**src/rtl/fir_mac_seq_if.sv**
```systemverilog
// Sample, result, coefficient-write and status bundle for fir_mac_seq.
// The master drives samples and coefficients; the slave (the filter) returns results and status.
interface fir_mac_seq_if #(
  parameter int DW = 16,
  parameter int CW = 16,
  parameter int AW = 3
);
  logic signed [DW-1:0] xin;
  logic                 donext;
  logic                 busy;
  logic signed [DW-1:0] yout;
  logic                 yvalid;
  logic                 coef_we;
  logic [AW-1:0]        coef_addr;
  logic signed [CW-1:0] coef_din;
  logic                 overrun;
  logic                 sat;

  modport master (
    output xin, donext, coef_we, coef_addr, coef_din,
    input  busy, yout, yvalid, overrun, sat
  );

  modport slave (
    input  xin, donext, coef_we, coef_addr, coef_din,
    output busy, yout, yvalid, overrun, sat
  );
endinterface

```
**src/rtl/fir_mac_seq.sv**
```systemverilog
// Time-shared single-MAC FIR with circular delay line and round/saturate; result TAPS+2 cycles after donext.
// No backpressure: a donext while busy is dropped and flagged in sticky overrun.
module fir_mac_seq #(
  parameter int DW   = 16,
  parameter int CW   = 16,
  parameter int TAPS = 8,
  parameter int FRAC = 15
) (
  input  logic         clk30x,
  input  logic         rst,
  fir_mac_seq_if.slave io
);
  localparam int AW   = (TAPS > 1) ? $clog2(TAPS) : 1;
  localparam int PW   = DW + CW;
  localparam int ACCW = PW + AW;
  localparam int RW   = ACCW + 1;

  localparam logic signed [RW-1:0] HALF = RW'(64'sd1 <<< (FRAC - 1));
  localparam logic signed [RW-1:0] YMAX = RW'((64'sd1 <<< (DW - 1)) - 64'sd1);
  localparam logic signed [RW-1:0] YMIN = -YMAX - RW'(1);

  typedef enum logic [1:0] {IDLE, MAC, ROUND, OUT} state_t;

  state_t               state;
  logic signed [CW-1:0] coef  [TAPS];
  logic signed [DW-1:0] dline [TAPS];
  logic [AW-1:0]        wr_ptr;
  logic [AW-1:0]        newest;
  logic [AW-1:0]        k;
  logic [AW-1:0]        rd_idx;
  logic signed [ACCW-1:0] acc;
  logic signed [PW-1:0]   prod;
  logic signed [RW-1:0]   acc_rnd;
  logic signed [RW-1:0]   shifted;
  logic signed [DW-1:0]   y_sat;
  logic                   clip;
  logic signed [DW-1:0]   y_rnd;
  logic                   y_clip;
  logic                   busy;
  logic signed [DW-1:0]   yout;
  logic                   yvalid;
  logic                   overrun;
  logic                   sat;

  // Tap k reads the sample k positions older than the newest, modulo the line depth.
  always_comb begin
    rd_idx = '0;
    if (newest >= k)
      rd_idx = newest - k;
    else
      rd_idx = AW'(int'(newest) + TAPS - int'(k));
  end

  assign prod = PW'(dline[rd_idx]) * PW'(coef[k]);

  // Extra headroom bit so adding the rounding constant can never wrap.
  always_comb begin
    acc_rnd = RW'(acc) + HALF;
    shifted = acc_rnd >>> FRAC;
    clip    = 1'b0;
    y_sat   = shifted[DW-1:0];
    if (shifted > YMAX) begin
      clip  = 1'b1;
      y_sat = {1'b0, {(DW-1){1'b1}}};
    end else if (shifted < YMIN) begin
      clip  = 1'b1;
      y_sat = {1'b1, {(DW-1){1'b0}}};
    end
  end

  always_ff @(posedge clk30x or posedge rst) begin
    if (rst) begin
      state   <= IDLE;
      wr_ptr  <= '0;
      newest  <= '0;
      k       <= '0;
      acc     <= '0;
      y_rnd   <= '0;
      y_clip  <= 1'b0;
      busy    <= 1'b0;
      yout    <= '0;
      yvalid  <= 1'b0;
      overrun <= 1'b0;
      sat     <= 1'b0;
      for (int i = 0; i < TAPS; i++) begin
        coef[i]  <= '0;
        dline[i] <= '0;
      end
    end else begin
      yvalid <= 1'b0;
      if (io.donext && busy)
        overrun <= 1'b1;
      // Writes land only while idle, so a computation always sees a stable coefficient set.
      if (io.coef_we && !busy && int'(io.coef_addr) < TAPS)
        coef[io.coef_addr] <= io.coef_din;

      case (state)
        IDLE: begin
          if (io.donext) begin
            dline[wr_ptr] <= io.xin;
            newest        <= wr_ptr;
            wr_ptr        <= (wr_ptr == AW'(TAPS - 1)) ? '0 : wr_ptr + AW'(1);
            acc           <= '0;
            k             <= '0;
            busy          <= 1'b1;
            state         <= MAC;
          end
        end
        MAC: begin
          acc <= acc + ACCW'(prod);
          if (k == AW'(TAPS - 1))
            state <= ROUND;
          else
            k <= k + AW'(1);
        end
        ROUND: begin
          y_rnd  <= y_sat;
          y_clip <= clip;
          state  <= OUT;
        end
        OUT: begin
          yout   <= y_rnd;
          yvalid <= 1'b1;
          sat    <= sat | y_clip;
          busy   <= 1'b0;
          state  <= IDLE;
        end
        default: state <= IDLE;
      endcase
    end
  end

  assign io.busy    = busy;
  assign io.yout    = yout;
  assign io.yvalid  = yvalid;
  assign io.overrun = overrun;
  assign io.sat     = sat;
endmodule

```
**src/flat_wrapper.sv**
```systemverilog
// flat-port wrapper written by rule: the top's interface ports become plain ports
module fir_mac_seq_flat 
#(
  parameter int DW   = 16,
  parameter int CW   = 16,
  parameter int TAPS = 8,
  parameter int FRAC = 15
)
  (clk30x, rst, io_xin, io_donext, io_coef_we, io_coef_addr, io_coef_din, io_busy, io_yout, io_yvalid, io_overrun, io_sat);
  fir_mac_seq_if #(.DW(DW), .CW(CW), .AW(3)) io_i ();
  input  logic clk30x;
  input  logic rst;
  input wire logic [$bits(io_i.xin)-1:0] io_xin;
  input wire logic [$bits(io_i.donext)-1:0] io_donext;
  input wire logic [$bits(io_i.coef_we)-1:0] io_coef_we;
  input wire logic [$bits(io_i.coef_addr)-1:0] io_coef_addr;
  input wire logic [$bits(io_i.coef_din)-1:0] io_coef_din;
  output wire logic [$bits(io_i.busy)-1:0] io_busy;
  output wire logic [$bits(io_i.yout)-1:0] io_yout;
  output wire logic [$bits(io_i.yvalid)-1:0] io_yvalid;
  output wire logic [$bits(io_i.overrun)-1:0] io_overrun;
  output wire logic [$bits(io_i.sat)-1:0] io_sat;
  assign io_i.xin = io_xin;
  assign io_i.donext = io_donext;
  assign io_i.coef_we = io_coef_we;
  assign io_i.coef_addr = io_coef_addr;
  assign io_i.coef_din = io_coef_din;
  assign io_busy = io_i.busy;
  assign io_yout = io_i.yout;
  assign io_yvalid = io_i.yvalid;
  assign io_overrun = io_i.overrun;
  assign io_sat = io_i.sat;
  fir_mac_seq #(.DW(DW), .CW(CW), .TAPS(TAPS), .FRAC(FRAC)) u_core (.clk30x(clk30x), .rst(rst), .io(io_i));
endmodule
```
**config.mk**
```make
export PLATFORM = ihp-sg13g2
export DESIGN_NAME = fir_mac_seq_flat
export DESIGN_NICKNAME = d
export VERILOG_FILES = /design/src/rtl/fir_mac_seq_if.sv /design/src/rtl/fir_mac_seq.sv /design/src/flat_wrapper.sv
export SDC_FILE = /design/constraint.sdc
export NUM_CORES = 2
export LEC_CHECK = 0
export ABC_AREA = 1
export BUFFER_PORTS_ARGS = -buffer_cell sg13g2_buf_4
export CORE_MARGIN = 18
export CORE_UTILIZATION = 65
export CTS_BUF_LIST = sg13g2_buf_16
export DETAILED_ROUTE_END_ITERATION = 6
export MAX_ROUTING_LAYER = Metal4
export PLACE_DENSITY = 0.9
export REMOVE_ABC_BUFFERS = 1
export SLEW_MARGIN = 40
export SYNTH_ARGS = -nofsm -noshare
export SYNTH_HDL_FRONTEND = slang
export SYNTH_SLANG_ARGS = --single-unit
```
**constraint.sdc**
```tcl
create_clock -name clk30x -period 19.8 [get_ports clk30x]
set_input_delay 3.96 -clock clk30x [delete_from_list [all_inputs] [get_ports clk30x]]
set_output_delay 3.96 -clock clk30x [all_outputs]
set_load 0.05 [all_outputs]
```
======== After elaboration in Yosys (flattened, before gate mapping) ========
Index checks and enable logic that the tools add are counted.
word-level totals
  register bits ........................... 339
  latch bits .............................. 0
  bits in writable memories ............... 0
  bits in read-only memories .............. 0
  input port bits ......................... 39
  memories ................................ 0
operators by class
  add/subtract/negate cells ............... 7
  $mul .................................... 1
  divide/modulo/power cells ............... 0
  magnitude comparators ................... 9
  equality and inequality tests ........... 8
  shift operators ......................... 0
  muxes and demuxes ....................... 29
  bitwise logic cells ..................... 5
  reduce and logical (&&, ||, !) cells .... 13
operators by type and width
  kind                                                                            number
  128-bit bitwise mux                                                             2
  16-bit two-way mux                                                              8
  16-bit binary-select mux with 3-bit select                                      2
  16-bit demux with 3-bit select                                                  2
  35-bit case mux with 2 select lines                                             1
  35-bit by 16-bit adder with 36-bit output, second input constant                1
  35-bit by 32-bit adder with 35-bit output                                       1
  35-bit two-way mux                                                              1
  16-bit by 16-bit multiplier with 32-bit output                                  1
  21-bit by 16-bit > comparator with 1-bit output, second input constant          1
  21-bit by 16-bit less-than comparator with 1-bit output, second input constant  1
  4-bit >= comparator, second input constant                                      4
  3-bit NOT with 4-bit output                                                     4
  3-bit two-way mux                                                               4
  3-bit by 1-bit adder with 3-bit output, second input constant                   3
  4-bit by 1-bit less-than comparator with 1-bit output, second input constant    2
  2-bit case mux with 4 select lines                                              1
  2-bit AND reduction                                                             4
  3-bit equality test, second input constant                                      2
  3-bit case mux with 2 select lines                                              1
  3-bit subtractor                                                                2
  2-bit equality test, second input constant                                      2
  1-bit logical AND                                                               4
  1-bit two-way mux                                                               4
  other kinds (11)                                                                14

======== Depth between registers and ports, before layout ========
  depth in word-level cells ............... 10
  mapped depth ............................ 62
  depth with buffers taken out ............ 59

======== Worst setup path after synthesis ========
Ideal clock, no wire load.
  path kind ............................... input to register
  from .................................... in io_donext
  to ...................................... reg u_core.dline[0] (netlist bit)
  arrival ................................. 4.783 ns
  required time ........................... 19.670 ns
  setup slack ............................. 14.887 ns
  stages on the path ...................... 9
  buffers on the path ..................... 3
  path through ............................ nand2_1 -> buf_1 -> inv_1 -> nand2_1 -> nor2_1 -> nand2_1 -> buf_1 -> buf_1 -> o21ai_1
on the way
  longest elaborated chain between the ends .. 1
RTL lines
  what                                  RTL line            text
  start, declared                       flat_wrapper.sv:14  input wire logic [$bits(io_i.donext)-1:0] io_donext;
  2-bit AND reduction (no source line)  n/a
  end signal, assigned by index         fir_mac_seq.sv:100  dline[wr_ptr] <= io.xin;
  end, declared                         fir_mac_seq.sv:26   logic signed [DW-1:0] dline [TAPS];
No other way between the ends.
A chain may end at the register's enable or synchronous reset.

======== Worst setup path after layout ========
  from .................................... reg u_core.k[1]
  to ...................................... reg u_core.acc[33]
on the way
  longest elaborated chain between the ends .. 9
  elaborated cells on any way between the ends .. 15
RTL lines
  what                                                   RTL line            text
  start, declared                                        fir_mac_seq.sv:29   logic [AW-1:0] k;
  start signal, assigned                                 fir_mac_seq.sv:114  k <= k + AW'(1);
  3-bit subtractor, or another cell as far along         fir_mac_seq.sv:51   rd_idx = AW'(int'(newest) + TAPS - int'(k));
  3-bit two-way mux                                      fir_mac_seq.sv:48   if (newest >= k)
  3-bit NOT with 4-bit output (not written as such)      fir_mac_seq.sv:54   assign prod = PW'(dline[rd_idx]) * PW'(coef[k]);
  16-bit binary-select mux with 3-bit select             fir_mac_seq.sv:54
  16-bit two-way mux (not written as such) (2 in a row)  fir_mac_seq.sv:54
  16-bit by 16-bit multiplier with 32-bit output (*)     fir_mac_seq.sv:54
  35-bit by 32-bit adder with 35-bit output (*)          fir_mac_seq.sv:110  acc <= acc + ACCW'(prod);
  35-bit case mux with 2 select lines (*)                fir_mac_seq.sv:97   case (state)
  end signal, assigned                                   fir_mac_seq.sv:110
  end, declared                                          fir_mac_seq.sv:31   logic signed [ACCW-1:0] acc;
Every way passes the cells marked *; elsewhere a longest branch is shown, timed or not. The select of a mux whose other input is x is not followed.

==> flow_summary_export.csv <==
group,metric,value,unit
outcome,status,"finished, final reports clean",
die,core_area,80600,µm²
synth,synthMuxAreaShare,0.517,%
timing,finalHoldViolCount,0,
timing,timing.final.crit_period,5.91,ns
die,die_h,321,µm
final_layout,nNetsFinal,4271,
timing,finalSetupViolCount,0,
clock_network,clock-sinks,339,
setup_path,cpPeakStageDelay,0.33,ns
grt,antenna_found_initial,0,
synth,synth-simple-area-share,28.9,%
die,start_util,65.3,%
setup_path,crit_slowest_cell,"dfrbpq_1",
clock_network,post-cts-setup-buffers,0,
clock_network,cts_tree,"done",
synth,yosysMostFrequentCell,"nand2_1",
grt,grt_start_max_net_pins,9,
die,die-area,103000,µm²
setup_path,end_kind,"register",
setup_path,crit_fanout,8,
synth,syn-cell-area,52600,µm²
final_layout,drive_gt1_share,7.01,%
synth,ys.flop_type,"dfrbpq_1",
synth,synth-compound-area-share,13.7,%
clock_network,numCtsBuffers,52,
timing,clock_skew,0.0220,ns
synth,ys_seq_area_share,31.6,%
placement,port_buffers,58,
synth,synth_area_leader_cell,"dfrbpq_1",
die,tapCellCount,0,
timing,slew_viol_final,0,
hold_path,hold_start,"u_core.acc[17]$_DFFE_PP0P_",
timing,tns,0,ns
clock_network,clockRootBuffer,"buf_16",
placement,gp_congestion,0.617,
die,die_x,321,µm
synth,synth_cell_types,33,
detailed_routing,route.detailed.drc,0,
timing,drv_fanout,0,
grt,grt-ovfl-total,0,
synth,synth_comb_area_leader,"simple AND/OR/NAND/NOR gates",
setup_path,crit_path_start,"u_core.k[1]$_DFFE_PP0P_",
detailed_routing,wl_per_cell,24.1,µm
detailed_routing,wl_metal3,42400,µm
synth,synthTopCellsByArea,"dfrbpq_1, nand2_1, xnor2_1, xor2_1, o21ai_1",
setup_path,crit_arrival,6.09,ns
setup_path,r2r-start,"u_core.k[1]$_DFFE_PP0P_",
timing,post-route-period-util,29.9,%
detailed_routing,first_iter_violations,1883,
detailed_routing,dr_wl_metal4,8270,µm
flow_run,drv_cap,0,
hold_path,hp-class,"reg -> reg",
detailed_routing,wl,102000,µm
clock_network,post_cts_resized,0,
setup_path,start_kind,"register",
timing,rsz0062_at_grt,"no",
synth,yosys_warnings,1,
detailed_routing,wirelength_metal2,51300,µm
die,num_rows,75,
final_layout,final_cells,4236,
detailed_routing,drt-vias-per-instance,6.34,
synth,yosys-top-cells-count,"nand2_1, o21ai_1, nor2_1",
clock_network,insertion_delay,0.29,ns
detailed_routing,via_count,26866,
timing,fmax,169,MHz
synth,synth_top_area_share,31.6,%
synth,ys_ff_latch,339,
placement,placed_cells_incl_taps,4178,
final_layout,diodes,0,
setup_path,cp_common_cell,"nand2_2",
detailed_routing,antenna_left,0,
synth,syn_avg_cell_area,12.9,µm²
clock_network,clockBufferDepth,3,
setup_path,worst_ep_required_time,19.97,ns
placement,place_hpwl,78700,µm
clock_network,hold_buffers,0,
clock_network,cts.reportedPaths.clkPinSlew,0.03,ns
grt,grt_pass1_wl,163000,µm
detailed_routing,dr.pass1.iters,5,
synth,netlist_instances,4089,
grt,grt.total_usage,17.7,%
timing,worstMarginPinSlew,0.753,ns
die,ios,59,
clock_network,htreeDepth,3,
final_layout,syn2layout_area_growth,5.16,%
grt,grt_pass1_vias,25660,
setup_path,critPathKind,"reg -> reg",
timing,relSlewSlack,70.0,%
synth,synth-xor-area-share,16.6,%
## per-stage QoR
step	area (µm²)	hold WS [ns]	utilization, %	setup slack (ns)
final	55400	0.284	68.7	13.89
after global routing	55400	0.269	68.7	13.39
after CTS	55400	0.287	68.7	13.98
after detailed placement	52700	0.279	65.4	14.06
after global placement	52700	0.275	65.4	14.13
after floorplan	50100	0.266	-	9.92
## flip-flops by register name, indices dropped and copies added, names as in the netlist
register and flops:
u_core.acc 35, u_core.coef 128, u_core.dline 128, u_core.io.busy 1, u_core.io.overrun 1, u_core.io.sat 1, u_core.io.yout 16, u_core.io.yvalid 1
u_core.k 3, u_core.newest 3, u_core.state 2, u_core.wr_ptr 3, u_core.y_clip 1, u_core.y_rnd 16
## placed cells by master, fill, tap and decap left out, drive strengths merged
master	netlist	final
dfrbpq	339	339
a21o	76	76
o21ai	357	357
a22oi	18	18
a21oi	254	254
nor2	363	363
nor3	3	3
inv	340	340
nand3b	11	11
buf	215	362
nand2	781	781
nand4	2	2
or2	11	11
xnor2	334	334
a221oi	32	32
mux2	15	15
xor2	268	268
and2	76	76
nor2b	116	116
nand3	273	273
nand2b	205	205
## per-layer routing
| metal | part of all wire [%] | vias up | GRT usage (%) |
|---|---|---|---|
| Metal3 | 42 | 1239 | 19.5 |
| Metal1 | - | 13572 | - |
| Metal4 | 8.1 | 0 | 0.926 |
| Metal2 | 50 | 12055 | 32.3 |
| Metal5 | 0 | - | - |
## worst max-delay path, delay by kind of cell, from the launching register on
| family | cells | cell delay, ns |
|---|---|---|
| and+or+nand+nor | 39 | 3.33 |
| xor gates and xnor gates | 7 | 1.19 |
| DFF | 1 | 0.33 |
| AOI/OAI and AO/OA | 1 | 0.11 |
| buffers and inverters | 5 | 0.84 |
## worst paths after layout
path | end | cells past startpoint | slack [ns]
min in group asynchronous | u_core.coef[6]$_DFFE_PP0P_ | 2 | 3.94
min | u_core.acc[17]$_DFFE_PP0P_ | 2 | 0.28
min reg2reg | u_core.acc[17]$_DFFE_PP0P_ | 2 | 0.28
max reg2reg | u_core.acc[33]$_DFFE_PP0P_ | 52 | 13.89
max in group asynchronous | u_core.coef[121]$_DFFE_PP0P_ | 8 | 14.41
max | u_core.acc[33]$_DFFE_PP0P_ | 52 | 13.89
## cell type report
| type | count | area, µm² |
|---|---|---|
| multi-input cells | 3195 | 31500 |
| fillers | 3834 | 25200 |
| flip-flops and latches | 339 | 16600 |
| clock buffers | 58 | 2630 |
| repair buffers | 304 | 2630 |
| inverters | 340 | 2020 |
## logic make-up (layout without fill, tap and decap cells)
| logic type | Yosys count | in the layout |
|---|---|---|
| compound gates | 737 | 737 |
| xor+xnor | 602 | 602 |
| buf+inv | 555 | 702 |
| flops | 339 | 339 |
| mux | 15 | 15 |
| simple gates | 1841 | 1841 |
Power is not shown: default switching activity piles up to over one toggle a cycle in this logic, so the estimate is an artifact.
